==> config.mk <==
export PLATFORM = ihp-sg13g2
export DESIGN_NAME = iw_constant_encoder_flat
export DESIGN_NICKNAME = d
export VERILOG_FILES = /design/src/rtl/iw_constant_encoder_if.sv /design/src/rtl/iw_constant_encoder.sv /design/src/flat_wrapper.sv
export SDC_FILE = /design/constraint.sdc
export NUM_CORES = 1
export LEC_CHECK = 0
export BUFFER_PORTS_ARGS = -buffer_cell sg13g2_buf_2
export CORE_AREA = 20 20 205 208
export DETAILED_ROUTE_END_ITERATION = 8
export DIE_AREA = 0 0 225 228
export HOLD_SLACK_MARGIN = 0.02
export SKIP_LAST_GASP = 1
export SLEW_MARGIN = 10
export SYNTH_ARGS = -nofsm -noshare
export SYNTH_HDL_FRONTEND = slang
export SYNTH_SLANG_ARGS = --single-unit
==> constraint.sdc <==
create_clock -name clock -period 1.1 [get_ports clock]
set_input_delay 0.055 -clock clock [delete_from_list [all_inputs] [get_ports clock]]
set_output_delay 0.055 -clock clock [all_outputs]
set_load 0.02 [all_outputs]
==> src/rtl/iw_constant_encoder_if.sv <==
// Request/stream bundle for the IW move-wide constant encoder.
// Both channels use valid/ready: a transfer happens on a rising clock edge where valid && ready; the sender holds its payload stable while valid && !ready.
interface iw_constant_encoder_if;
  logic        req_valid;
  logic        req_ready;
  logic [63:0] req_value;
  logic [4:0]  req_rd;
  logic        out_valid;
  logic        out_ready;
  logic [31:0] out_instr;
  logic        out_last;

  // Encoder side.
  modport slave (
    input  req_valid, req_value, req_rd, out_ready,
    output req_ready, out_valid, out_instr, out_last
  );

  // Requester / instruction consumer side.
  modport master (
    output req_valid, req_value, req_rd, out_ready,
    input  req_ready, out_valid, out_instr, out_last
  );
endinterface

==> src/rtl/iw_constant_encoder.sv <==
// Streams the shortest MOVZ/MOVK sequence that loads a 64-bit constant into Rd,
// one 32-bit IW word per handshake, halfwords in ascending order.
module iw_constant_encoder #(
  parameter int unsigned SKIP_ZERO = 1
) (
  input  logic                  clock,
  input  logic                  reset,
  iw_constant_encoder_if.slave  bus,
  output logic                  busy,
  output logic                  state_dbg
);

  localparam logic [8:0] OP_MOVZ = 9'b110100101;
  localparam logic [8:0] OP_MOVK = 9'b111100101;

  typedef enum logic {IDLE = 1'b0, EMIT = 1'b1} state_t;

  state_t      state;
  logic [3:0]  mask_q;
  logic        first_q;
  logic [63:0] value_q;
  logic [4:0]  rd_q;
  logic [31:0] instr_q;
  logic        last_q;

  logic [3:0]  accept_mask;
  logic [3:0]  next_mask;

  function automatic logic [1:0] low_idx(input logic [3:0] m);
    logic [1:0] idx;
    casez (m)
      4'b???1: idx = 2'd0;
      4'b??10: idx = 2'd1;
      4'b?100: idx = 2'd2;
      default: idx = 2'd3;
    endcase
    return idx;
  endfunction

  function automatic logic one_hot(input logic [3:0] m);
    return (m != 4'b0000) && ((m & (m - 4'd1)) == 4'b0000);
  endfunction

  function automatic logic [15:0] halfword(input logic [63:0] v, input logic [1:0] n);
    logic [15:0] hw;
    case (n)
      2'd0:    hw = v[15:0];
      2'd1:    hw = v[31:16];
      2'd2:    hw = v[47:32];
      default: hw = v[63:48];
    endcase
    return hw;
  endfunction

  // Word for the lowest pending halfword of mask m; the first word is always MOVZ.
  function automatic logic [31:0] encode(input logic [63:0] v, input logic [4:0] rd,
                                         input logic [3:0] m, input logic first);
    logic [1:0] n;
    n = low_idx(m);
    return {(first ? OP_MOVZ : OP_MOVK), n, halfword(v, n), rd};
  endfunction

  always_comb begin
    accept_mask = 4'b1111;
    if (SKIP_ZERO != 0) begin
      for (int i = 0; i < 4; i++) begin
        accept_mask[i] = (halfword(bus.req_value, 2'(i)) != 16'h0000);
      end
      // An all-zero constant still needs one MOVZ to clear the register.
      if (accept_mask == 4'b0000) accept_mask = 4'b0001;
    end
  end

  assign next_mask = mask_q & ~(4'b0001 << low_idx(mask_q));

  always_ff @(posedge clock or negedge reset) begin
    if (!reset) begin
      state   <= IDLE;
      mask_q  <= 4'b0000;
      first_q <= 1'b0;
      value_q <= 64'h0;
      rd_q    <= 5'd0;
      instr_q <= 32'h0;
      last_q  <= 1'b0;
    end else begin
      case (state)
        IDLE: begin
          if (bus.req_valid) begin
            state   <= EMIT;
            mask_q  <= accept_mask;
            first_q <= 1'b1;
            value_q <= bus.req_value;
            rd_q    <= bus.req_rd;
            instr_q <= encode(bus.req_value, bus.req_rd, accept_mask, 1'b1);
            last_q  <= one_hot(accept_mask);
          end
        end
        EMIT: begin
          if (bus.out_ready) begin
            mask_q  <= next_mask;
            first_q <= 1'b0;
            if (last_q) begin
              state   <= IDLE;
              instr_q <= 32'h0;
              last_q  <= 1'b0;
            end else begin
              instr_q <= encode(value_q, rd_q, next_mask, 1'b0);
              last_q  <= one_hot(next_mask);
            end
          end
        end
        default: state <= IDLE;
      endcase
    end
  end

  assign bus.req_ready = (state == IDLE);
  assign bus.out_valid = (state == EMIT);
  assign bus.out_instr = instr_q;
  assign bus.out_last  = last_q;
  assign busy          = (state == EMIT);
  assign state_dbg     = state;

endmodule

==> src/flat_wrapper.sv <==
// flat-port wrapper written by rule: the top's interface ports become plain ports
module iw_constant_encoder_flat 
#(
  parameter int unsigned SKIP_ZERO = 1
)
  (clock, reset, busy, state_dbg, bus_req_valid, bus_req_value, bus_req_rd, bus_out_ready, bus_req_ready, bus_out_valid, bus_out_instr, bus_out_last);
  iw_constant_encoder_if bus_i ();
  input  logic clock;
  input  logic reset;
  output logic busy;
  output logic state_dbg;
  input wire logic [$bits(bus_i.req_valid)-1:0] bus_req_valid;
  input wire logic [$bits(bus_i.req_value)-1:0] bus_req_value;
  input wire logic [$bits(bus_i.req_rd)-1:0] bus_req_rd;
  input wire logic [$bits(bus_i.out_ready)-1:0] bus_out_ready;
  output wire logic [$bits(bus_i.req_ready)-1:0] bus_req_ready;
  output wire logic [$bits(bus_i.out_valid)-1:0] bus_out_valid;
  output wire logic [$bits(bus_i.out_instr)-1:0] bus_out_instr;
  output wire logic [$bits(bus_i.out_last)-1:0] bus_out_last;
  assign bus_i.req_valid = bus_req_valid;
  assign bus_i.req_value = bus_req_value;
  assign bus_i.req_rd = bus_req_rd;
  assign bus_i.out_ready = bus_out_ready;
  assign bus_req_ready = bus_i.req_ready;
  assign bus_out_valid = bus_i.out_valid;
  assign bus_out_instr = bus_i.out_instr;
  assign bus_out_last = bus_i.out_last;
  iw_constant_encoder #(.SKIP_ZERO(SKIP_ZERO)) u_core (.clock(clock), .reset(reset), .bus(bus_i), .busy(busy), .state_dbg(state_dbg));
endmodule
# == Word level (Yosys, flattened, before mapping) ==
# Cells that the tools add are included.
# classes
bitwise,5
n_addsub,2
eq_ne,12
n_shift,1
mux,26
n_reduce_logical,15
# ops
op,n
$mux 32,3
$pmux 16 s3,2
$pmux 32 s2,1
$reduce_bool 16->1,4
$pmux 2 s3,3
$and 4x4->4,3
$logic_not 4->1,3
$mux 4,3
$eq 2x2->1 const B,5
$mux 2,5
$eq 3x3->1 const B,3
$pmux 4 s2,1
$reduce_bool 4->1,2
$sub 4x1->4 const B,2
$mux 1,6
$eq 2x1->1 const B,2
$logic_not 2->1,2
$ne 2x2->1 const B,2
$not 4->4,1
$pmux 1 s2,2
$reduce_and 2->1,2
$shl 1x2->4 const A,1
$logic_and 1x1->1,2
$not 1->1,1
# totals
inputBits,73
regBits,107

# == Depth between registers and ports, before layout ==
# Gate-level depths: netlist of the first run.
# logic_depth
ltp_word,15
ltp_mapped,9
ltp_nobuf,5

# == Least setup slack after synthesis of the first run ==
# No wires, ideal clock.
# synth_timing
kind,flip-flop to flip-flop
start,"register u_core.state, in the netlist u_core.bus.out_valid"
end,"register u_core.instr_q[13], in the netlist u_core.bus.out_instr[13]"
required_time_ns,0.980
path_slack_ns,-0.141
setup_time_ns,0.120
path_stages_with_launch,10
arrival_time_ns,1.122
path_cell_list,dfrbpq_1 -> buf_4 -> nor2b_1 -> buf_1 -> nand2_1 -> buf_1 -> buf_1 -> a21oi_1 -> a22oi_1 -> nand3_1
# synth_via
elab_chain_len,3
elab_cells_between_ends,5
classes_between,eq/ne (2); mux (1); bitwise (1); reduce/logical (1)
# synth_lines
item,line_no,source
start: declaration,iw_constant_encoder.sv:18,state_t state;
start signal: assignment,iw_constant_encoder.sv:78,state <= IDLE;
start signal: assignment,iw_constant_encoder.sv:89,state <= EMIT;
start signal: assignment,iw_constant_encoder.sv:103,state <= IDLE;
$not 1->1 (no source line),-,
$ne 2x2->1 (no source line),-,
$reduce_and 2->1 (no source line),-,
end signal: assignment,iw_constant_encoder.sv:94,"instr_q <= encode(bus.req_value, bus.req_rd, accept_mask, 1'b1);"
end signal: assignment,iw_constant_encoder.sv:107,"instr_q <= encode(value_q, rd_q, next_mask, 1'b0);"
end: declaration,iw_constant_encoder.sv:23,logic [31:0] instr_q;
# Parallel ways exist; a longest one is shown, timed or not.
# A chain may end at the register's enable or synchronous reset.

# == Worst setup path in the final report of the first run ==
# layout_timing
start,input port bus_req_value[50]
end,"register u_core.last_q, in the netlist u_core.bus.out_last"
# layout_via
elab_chain_len,9
elab_cells_between_ends,10
classes_between,add/sub (1); mux (3); bitwise (1); reduce/logical (5)
# layout_lines
item,line_no,source
start: declaration,flat_wrapper.sv:13,input wire logic [$bits(bus_i.req_value)-1:0] bus_req_value;
$reduce_bool 16->1 *,iw_constant_encoder.sv:67,"accept_mask[i] = (halfword(bus.req_value, 2'(i)) != 16'h0000);"
$logic_not 4->1,iw_constant_encoder.sv:70,if (accept_mask == 4'b0000) accept_mask = 4'b0001;
$mux 4 *,iw_constant_encoder.sv:70,
$sub 4x1->4,iw_constant_encoder.sv:41,return (m != 4'b0000) && ((m & (m - 4'd1)) == 4'b0000);
$and 4x4->4,iw_constant_encoder.sv:41,
$logic_not 4->1,iw_constant_encoder.sv:41,
$logic_and 1x1->1 *,iw_constant_encoder.sv:41,
$mux 1 *,iw_constant_encoder.sv:88,if (bus.req_valid) begin
$pmux 1 s2 *,iw_constant_encoder.sv:86,case (state)
end signal: assignment,iw_constant_encoder.sv:95,last_q <= one_hot(accept_mask);
end signal: assignment,iw_constant_encoder.sv:108,last_q <= one_hot(next_mask);
end: declaration,iw_constant_encoder.sv:24,logic last_q;
# Every way passes the cells marked *; elsewhere a longest branch is shown, timed or not. The select of a mux whose other input is x is not followed.

==> summary.md, run 1 <==
| Metric | Value |
|---|---|
| Core Footprint | 34230 um2 |
| Failing checks | fanout limit |
| First-pass DRT Iterations | 5 |
| Initial core utilization | 0.2465 |
| Final worst clock skew | 0.01938 ns |
| Mapped cell area | 8437 um2 |
| List of most frequent post-synthesis cells | 84 x dfrbpq_1, 68 x o21ai_1, 60 x nand3_1 |
| Min-delay worst type | primary input to asynchronous set/reset pin |
| Die W | 225 um |
| First-pass GRT wire length | 34620 um |
| Status | finished with violations |
| Die area | 51300 um2 |
| Setup Crit Path Kind | primary input to register |
| Unique masters post-synth | 28 |
| Post-synthesis cell count | 525 |
| Pwr dens | 1217 nW/um2 |
| Clk slew on worst S/H paths | 0.03 ns |
| Crit Reg-Reg Endpoint | u_core.bus.out_instr[6] |
| Placed wire-length estimate | 19260 um |
| Setup TNS | 0 ns |
| Total global routing track utilization | 0.06051 |
| Synthesis-to-finish area growth | 38.21% |
| Max-fanout violation count | 1 |
| Crit path max fanout | 4 |
| Antenna Cells | 0 |
| IO Count | 110 |
| Vias | 4679 |
| Pins Over Slew Limit | 0 |
| Tapcell count | 0 |
| Layout fillers | 2235 |
| Crit path DAT | 1.24 ns |
| GRT Residual Overflow | 0 |
| Row cnt | 49 |
| Synth top area share | 0.4878 |
| Hold Fails Final Rpt | 0 |
| Number of global-route vias before repair | 4661 |
| Syn avg cell area | 16.07 um2 |
| R2r worst-path depth | 6 |
| Worst-Skew Late Latency | 0.31 ns |
| Clock sink total | 84 |
| Top-count cell post-synth | dfrbpq_1 |
| Final GP Congestion | 0.5179 |
| Leak Pwr | 1.486 uW |
| Chip height | 228 um |
| Max IR drop VDD | 17.00 mV |
| Max Fclk | 932.3 MHz |
| Post-route antenna net violation count | 0 |
| TritonCTS buffer count | 17 |
| Routed Wire Length | 23470 um |
| Area contributors post-synth | dfrbpq_1 49%, o21ai_1 7.3%, mux2_1 6.9%, nand3_1 6.5%, a21oi_1 5.8% |
| Crit path launch type | primary input |
| WP data required | 1.27 ns |
| Worst-case hold slack | 0.03405 ns |
| Setup-failing EPs final | 0 |
| Post-CTS setup repair buffer count | 0 |
| Warnings, synthesis | 1 |
| Worst R2R Start | u_core.mask_q[0] |
| Slew headroom | 0.9032 |
| Drt wl/cell | 30.52 um |
| Top cell type by total area after synthesis | dfrbpq_1 |
| Initial antenna violation count | 0 |
| Setup WS pre-CTS | -0.2923 ns |
| Flop-to-flop setup slack | 0.07 ns |
| Min cycle time layout | 1.073 ns |
| CP startpoint | bus_req_value[50] |
| RSZ-0062 raised after global routing | yes |
| Clk buf depth | 2 |
| Worst-Margin Slew | 0.2427 ns |
| Share of cells above drive strength 1 | 0.2510 |
| Most used DFF post-synth | dfrbpq_1 |
| Initial DRC Count | 312 |
| Crit end category | register |
| # nets final | 832 |
| DRC | 0 |
| Port Buffer Count | 106 |
| CTS tree | done |
| Max-cap check violation count | 0 |
| Via density | 6.085 |
| Crit share post-route | 0.9751 |
| Worst setup margin | 0.02735 ns |
| Largest net degree at the start of global routing | 17 |
| Root buf cell | buf_8 |
| Post-synthesis sequential area ratio | 0.4878 |
| H-tree level count | 4 |
| Synthesized flop and latch total | 84 |
worst max-delay path, stage by stage:
cell and delay, ns:
dlygate4sd3_1 0.36, buf_2 0.09, nor4_2 0.11, buf_2 0.12, nand4_1 0.11, buf_2 0.12
a21oi_1 0.08, a221oi_1 0.10, o21ai_1 0.10
report_power, final:
part | internal (uW) | switching [uW] | total [uW]
Combinational | 1880 | 2230 | 4110
Clock | 2210 | 1030 | 3240
Sequential | 6210 | 626 | 6840
Total | 10300 | 3890 | 14200
placed cells by master, fill, tap and decap left out, types with 4 or more instances in the layout:
cell and count:
a21o_1 19, a21oi_1 53, a22oi_1 20, buf_1 80
buf_16 17, buf_2 133, buf_4 7, buf_8 11
dfrbpq_1 81, dlygate4sd3_1 33, inv_1 39, mux2_1 32
nand2_1 32, nand2b_1 17, nand3_1 60, nand4_1 4
nor2_1 19, nor4_2 13, o21ai_1 68
state kept, by name, indices dropped and copies added, names as in the netlist:
signal and count:
u_core.bus.out_instr 25, u_core.bus.out_last 1, u_core.bus.out_valid 1, u_core.mask_q 4, u_core.rd_q 5, u_core.value_q 48
area by class of cell:
cell class                 count  area (um2)  area share
timing repair buffer         265        2723      0.2335
inverter                      28       154.2     0.01323
tie                            3       21.77    0.001867
multi-input combinational    360        3827      0.3281
clock inverter                12       65.32    0.005601
clock buffer                  17       749.3     0.06426
sequential                    84        4121      0.3534
worst max path at each step:
stage,depth (start not counted),end,slack (ns)
after global placement,8,u_core.bus.out_instr[21],-0.31
final,9,u_core.bus.out_last,0.03
after CTS,8,u_core.bus.out_last,0.0009
after floorplan,9,u_core.bus.out_instr[11],0.002
after detailed placement,8,u_core.bus.out_instr[20],-0.29
after global routing,8,u_core.bus.out_last,-0.05
layer usage:
metal	GRT usage	routed length [um]
Metal2	0.1619	12990
Metal5	0	8
Metal3	0.08725	9495
Metal4	0.002163	974
kinds of logic after synthesis:
group | synth area share
AOI/OAI and AO/OA | 0.1872
xor gates and xnor gates | 0.003441
buffers and inverters | 0.06710
DFF | 0.4878
muxes | 0.06882
other | 0.0008603
and+or+nand+nor | 0.1847
timing repair:
item,CTS,global route
endpoints found under the setup margin,5,32
hold buffers,23,11
gates cloned,0,0
resized for setup,4,20
endpoints found under the hold margin,40,11
pin swaps,0,5
per-stage QoR:
step,instances,instance area [um2],power [uW],utilization
after floorplan,527,8486,9309,-
after global placement,707,10200,10810,0.2980
after detailed placement,707,10200,10880,0.2980
after CTS,759,11400,14220,0.3331
after global routing,769,11660,14890,0.3407
final,769,11660,14190,0.3407
(Power assumes the default switching activity.)
==> run 2: changes to the inputs <==
--- a/config.mk
+++ b/config.mk
@@ -5,11 +5,12 @@
 export SDC_FILE = /design/constraint.sdc
 export NUM_CORES = 1
 export LEC_CHECK = 0
-export BUFFER_PORTS_ARGS = -buffer_cell sg13g2_buf_2
+export BUFFER_PORTS_ARGS = -buffer_cell sg13g2_buf_4
 export CORE_AREA = 20 20 205 208
 export DETAILED_ROUTE_END_ITERATION = 8
 export DIE_AREA = 0 0 225 228
 export HOLD_SLACK_MARGIN = 0.02
+export SETUP_SLACK_MARGIN = 0.3
 export SKIP_LAST_GASP = 1
 export SLEW_MARGIN = 10
 export SYNTH_ARGS = -nofsm -noshare
==> run 2 against run 1 <==
Net effect:
- the flow still finishes with violations (fanout limit)
- core utilization rose by 5.7 points
- via count rose by 3.9%
- clock-buffer cell count did not move
- sequential power rose by 0.7%
- critical path type is now register to register
==> summary.md, run 2 (synthesis results as in run 1) <==
| Metric | Value |
|---|---|
| Status | finished with violations |
| Failing checks | fanout limit |
| Row cnt | 49 |
| Leak Pwr | 1.419 uW |
| TritonCTS buffer count | 17 |
| Initial DRC Count | 243 |
| First-pass DRT Iterations | 4 |
| Initial antenna violation count | 0 |
| WP buf/inv | 2 |
| Crit path top cell by count | buf_2 |
| CP top delay family | compound AO/OA/AOI/OAI gates |
| Crit path launch type | register |
| Final GP Congestion | 0.5185 |
| Clock sink total | 84 |
| Crit path DAT | 1.26 ns |
| Pwr dens | 1162 nW/um2 |
| Die W | 225 um |
| Most used cells in the layout excluding fill and tap cells | 110 x buf_4, 89 x buf_1, 79 x dfrbpq_1 |
| Inst Count DP | 705 |
| Total global routing track utilization | 0.06530 |
| Slowest-stage cell, CP | dfrbpq_2 |
| CP startpoint | u_core.mask_q[0] |
| Max reg flops | 48 |
| First-pass GRT wire length | 37740 um |
| Tapcell count | 0 |
| Max IR drop VDD | 13.86 mV |
| Commonest non-fill, non-tap cell in the layout | buf_4 |
| Largest net degree at the start of global routing | 17 |
| Setup Crit Path Kind | register to register |
| Pins Over Slew Limit | 0 |
| Initial core utilization | 0.2465 |
| Vias | 4862 |
| Worst hold stages | 3 |
| Chip height | 228 um |
| Number of global-route vias before repair | 5102 |
| Max-fanout violation count | 1 |
| R2r worst-path depth | 7 |
| CP cell instances | a21o_1 > o21ai_1 > buf_2 > buf_2 > a21oi_1 > a22oi_1 > nand3_1 |
| Crit end category | register |
| Slew headroom | 0.9054 |
| Min-delay worst type | primary input to register |
| Clk buf depth | 2 |
| Max-cap check violation count | 0 |
| Via density | 5.893 |
| DRC | 0 |
| Drt wl/cell | 31.07 um |
| CTS tree | done |
| WP depth | 7 |
| IO Count | 110 |
| H-tree level count | 4 |
| Layout fillers | 2102 |
| WP data required | 1.29 ns |
| Post-Layout Cell Count | 825 |
| Share of cells above drive strength 1 | 0.2982 |
| Min cycle time layout | 1.073 ns |
| Min-delay src | bus_req_value[42] |
| Post-DP Area | 10650 um2 |
| Core Footprint | 34230 um2 |
| Final worst clock skew | 0.02290 ns |
| Setup WS pre-CTS | -0.1416 ns |
| Routed Wire Length | 25630 um |
| Crit share post-route | 0.9757 |
| Design area | 13610 um2 |
| Worst setup margin | 0.02673 ns |
| Max Fclk | 931.7 MHz |
| Synthesis-to-finish area growth | 61.35% |
| Worst-Skew Late Latency | 0.31 ns |
| Worst-Margin Slew | 0.2373 ns |
| Clk slew on worst S/H paths | 0.03 ns |
| Port Buffer Count | 106 |
| Crit path max fanout | 6 |
| # nets final | 888 |
| Post-route antenna net violation count | 0 |
| Hold Fails Final Rpt | 0 |
| Antenna Cells | 0 |
| Setup-failing EPs final | 0 |
| RSZ-0062 raised after global routing | yes |
| Placed wire-length estimate | 19670 um |
| Max incr delay on CP | 0.22 ns |
| GRT Residual Overflow | 0 |
| Die area | 51300 um2 |
| Root buf cell | buf_8 |
| Worst R2R Start | u_core.mask_q[0] |
| Largest reg by FF count | u_core.value_q |
[run 2: changes by cell type in the layout (fill, tap and decap cells not counted), moves of 14 or more]
| cell | before | now |
|---|---|---|
| buf_4 | 7 | 110 |
| buf_2 | 133 | 32 |
| nand2_1 | 32 | 14 |
| nand2_2 | 1 | 19 |
| dlygate4sd3_1 | 33 | 50 |
| buf_8 | 11 | 26 |
| buf_16 | 17 | 31 |
[run 2: power breakdown]
| group | internal (uW) | total (uW) | switching (uW) |
|---|---|---|---|
| clock network | 2210 | 3290 | 1080 |
| registers | 6220 | 6890 | 677 |
| logic | 3120 | 5630 | 2510 |
| total | 11500 | 15800 | 4260 |
[run 2: final cells by class]
| class | count | area [um2] | share of cell area |
|---|---|---|---|
| Multi-Input combinational cell | 360 | 3868 | 0.2842 |
| Sequential cell | 84 | 4124 | 0.3029 |
| Tie cell | 3 | 21.77 | 0.001599 |
| Inverter | 28 | 165.1 | 0.01213 |
| Clock inverter | 12 | 65.32 | 0.004798 |
| Clock buffer | 17 | 749.3 | 0.05504 |
| Timing Repair Buffer | 321 | 4619 | 0.3393 |
[run 2: metal layers]
metal	track usage	wire length, um	vias to the layer above
Metal1	-	-	2519
Metal2	0.1707	14270	2210
Metal3	0.09805	10700	131
Metal4	0.001298	668	2
Metal5	0	0	-
[run 2: worst paths after layout]
path | end | slack (ns)
min in group asynchronous | u_core.rd_q[0] | 0.37
worst min-delay path | u_core.value_q[42] | 0.04
worst max-delay path | u_core.bus.out_instr[8] | 0.03
max in group asynchronous | u_core.value_q[45] | 0.34
worst min register to register | u_core.rd_q[0] | 0.30
worst max register to register | u_core.bus.out_instr[8] | 0.03
[run 2: worst min-delay path: cells and delay by family]
kind / cells / cell delay (ns)
buffers and inverters: 2 / 0.15
muxes: 1 / 0.11
[run 2: metrics by stage]
stage	hold WS, ns	total power (uW)	TNS, ns	utilization
final	0.04370	15810	0	0.3977
after floorplan	0.1506	9438	0	-
after global routing	0.02288	16540	-0.009586	0.3977
after detailed placement	0.2292	11130	-2.184	0.3112
after global placement	0.2248	11030	-2.270	0.3112
after CTS	0.02152	15260	0	0.3776
[run 2: what timing repair did]
item                                   in CTS  in global routing
setup endpoints to repair                  92                 96
hold buffers                               38                 12
resized for setup                         101                 38
endpoints found under the hold margin      60                 12
setup buffers                              21                 20
pin swaps                                  25                 30
==> run 3: changes to the inputs <==
--- a/config.mk
+++ b/config.mk
@@ -6,10 +6,13 @@
 export NUM_CORES = 1
 export LEC_CHECK = 0
 export BUFFER_PORTS_ARGS = -buffer_cell sg13g2_buf_4
-export CORE_AREA = 20 20 205 208
+export CELL_PAD_IN_SITES_DETAIL_PLACEMENT = 0
+export CELL_PAD_IN_SITES_GLOBAL_PLACEMENT = 1
+export CORE_AREA = 20 20 160 268
 export DETAILED_ROUTE_END_ITERATION = 8
-export DIE_AREA = 0 0 225 228
+export DIE_AREA = 0 0 180 288
 export HOLD_SLACK_MARGIN = 0.02
+export PLACE_DENSITY_LB_ADDON = 0.1
 export SETUP_SLACK_MARGIN = 0.3
 export SKIP_LAST_GASP = 1
 export SLEW_MARGIN = 10
==> run 3 against run 2 <==
Net effect:
- the run still ends with fanout limit unresolved
- total power is 1.3% higher
- wire length increased by 6.2%
- sequential power is essentially flat
- global-route usage is 0.58 points higher
- critical path depth unchanged
- clock-buffer cell count grew 3
- final area rose by 0.79%
- hold slack got worse by 0.0026 ns
- register-to-register slack improved by 0.04 ns
- die area is 1.1% higher
- critical path type unchanged
- critical endpoint is now u_core.bus.out_instr[9]
==> summary.md, run 3 (synthesis results as in run 1) <==
| Metric | Value |
|---|---|
| Status | finished with violations |
| Failing checks | fanout limit |
| Port Buffer Count | 106 |
| R2r worst-path depth | 7 |
| Crit path launch type | register |
| Placed wire-length estimate | 21350 um |
| Min cycle time layout | 1.037 ns |
| DR WL Metal3 | 11290 um |
| Synthesis-to-finish area growth | 62.62% |
| Share of cells above drive strength 1 | 0.3203 |
| Vias | 4867 |
| Initial core utilization | 0.2497 |
| Crit end category | register |
| Metal4 WL | 1141 um |
| Max-cap check violation count | 0 |
| Crit path DAT | 1.21 ns |
| Hold Fails Final Rpt | 0 |
| Initial DRC Count | 212 |
| Routed Wire Length | 27220 um |
| RSZ-0062 raised after global routing | yes |
| Largest net degree at the start of global routing | 17 |
| Pwr dens | 1167 nW/um2 |
| # nets final | 878 |
| Row cnt | 64 |
| Root buf cell | buf_8 |
| Core Footprint | 33790 um2 |
| WP buf/inv | 2 |
| Clk buf depth | 2 |
| Antenna Cells | 0 |
| Max incr delay on CP | 0.22 ns |
| IO Count | 110 |
| Worst-case hold slack | 0.04106 ns |
| Via density | 5.950 |
| Tapcell count | 0 |
| Total global routing track utilization | 0.07108 |
| Metal2 WL | 14780 um |
| Crit share post-route | 0.9426 |
| Most used cells in the layout excluding fill and tap cells | 111 x buf_4, 88 x buf_1, 80 x dfrbpq_1 |
| Worst-Skew Late Latency | 0.30 ns |
| Setup Crit Path Kind | register to register |
| Crit Reg-Reg Endpoint | u_core.bus.out_instr[9] |
| Die area | 51840 um2 |
| Max-fanout violation count | 1 |
| Chip height | 288 um |
| Worst Hold End | u_core.value_q[21] |
| Clock sink total | 84 |
| H-tree level count | 4 |
| Final GP Congestion | 0.5569 |
| Min-delay worst type | primary input to register |
| Max IR drop VDD | 15.96 mV |
| Largest reg by FF count | u_core.value_q |
| Worst hold stages | 3 |
| Setup-failing EPs final | 0 |
| Total power | 16020 uW |
| Final worst clock skew | 0.006808 ns |
| Flop-to-flop setup slack | 0.06 ns |
| Slowest-stage cell, CP | dfrbpq_2 |
| Commonest non-fill, non-tap cell in the layout | buf_4 |
| Drt wl/cell | 33.27 um |
| TritonCTS buffer count | 17 |
| CTS tree | done |
| Clk slew on worst S/H paths | 0.03 ns |
| Min-delay src | bus_req_value[21] |
| Final core utilization | 0.4060 |
| DRC | 0 |
| GRT Residual Overflow | 0 |
| Number of global-route vias before repair | 5269 |
| Worst R2R Start | u_core.mask_q[0] |
| Leak Pwr | 1.374 uW |
| Max Fclk | 964.4 MHz |
| Initial antenna violation count | 0 |
| First-pass GRT wire length | 40050 um |
| First-pass DRT Iterations | 4 |
| Crit path max fanout | 8 |
| Pins Over Slew Limit | 0 |
| CP top delay family | compound AO/OA/AOI/OAI gates |
| Post-route antenna net violation count | 0 |
| Max reg flops | 48 |
| Slew headroom | 0.8989 |
| CP cell instances | a21o_1 > o21ai_1 > buf_4 > buf_1 > a21oi_2 > a22oi_1 > nand3_1 |
| Worst-Margin Slew | 0.2536 ns |
| Die W | 180 um |
| WP data required | 1.28 ns |
==> run 3: layer usage <==
metal | vias up | global-route usage | part of all wire
Metal1 | 2509 | - | -
Metal2 | 2258 | 0.1779 | 0.54
Metal3 | 100 | 0.1061 | 0.41
Metal4 | 0 | 0.009690 | 0.042
Metal5 | - | 0 | 0
==> run 3: worst min-delay path, cell delays in order <==
cell and delay [ns]:
buf_4 0.07, buf_1 0.07, mux2_1 0.11
==> run 3: cell type report <==
| cell class | instances | area, um2 |
|---|---|---|
| tie cells | 3 | 21.77 |
| flip-flops and latches | 84 | 4122 |
| inverters | 28 | 181.4 |
| fillers | 2144 | 20070 |
| clock buffers | 20 | 771.1 |
| multi-input cells | 360 | 3937 |
| repair buffers | 311 | 4621 |
| clock inverters | 12 | 65.32 |
==> run 3: what timing repair did <==
item	CTS	global route
hold buffers	37	2
setup endpoints to repair	87	91
setup buffers	18	12
gates resized for setup	112	32
endpoints found under the hold margin	59	2
pin swaps	54	24
==> run 3: through the flow <==
step             TNS, ns  instances  setup WS [ns]  cell area [um2]
2_1_floorplan          0        527       0.008483             8588
3_3_place_gp      -4.388        717        -0.2244            10840
3_5_place_dp      -3.936        717        -0.1897            10840
4_1_cts                0        804        0.09169            13270
5_1_grt        -0.003014        818      -0.003014            13720
6_report               0        818        0.06312            13720
==> run 3: where the power goes <==
| part | internal (uW) | switching [uW] |
|---|---|---|
| Sequential | 6210 | 692 |
| Combinational | 3210 | 2580 |
| Clock | 2240 | 1080 |
==> run 3: worst max-delay path by stage <==
stage / endpoint / slack [ns] / startpoint / cells after the start
global placement: u_core.bus.out_instr[8] / -0.22 / bus_req_value[45] / 9
detailed placement: u_core.bus.out_instr[12] / -0.19 / bus_req_value[45] / 9
CTS: u_core.bus.out_instr[12] / 0.09 / u_core.bus.out_valid / 6
finish: u_core.bus.out_instr[9] / 0.06 / u_core.mask_q[0] / 7
floorplan: u_core.bus.out_instr[11] / 0.008 / u_core.bus.out_valid / 9
global route: u_core.bus.out_instr[10] / -0.003 / u_core.bus.out_valid / 7
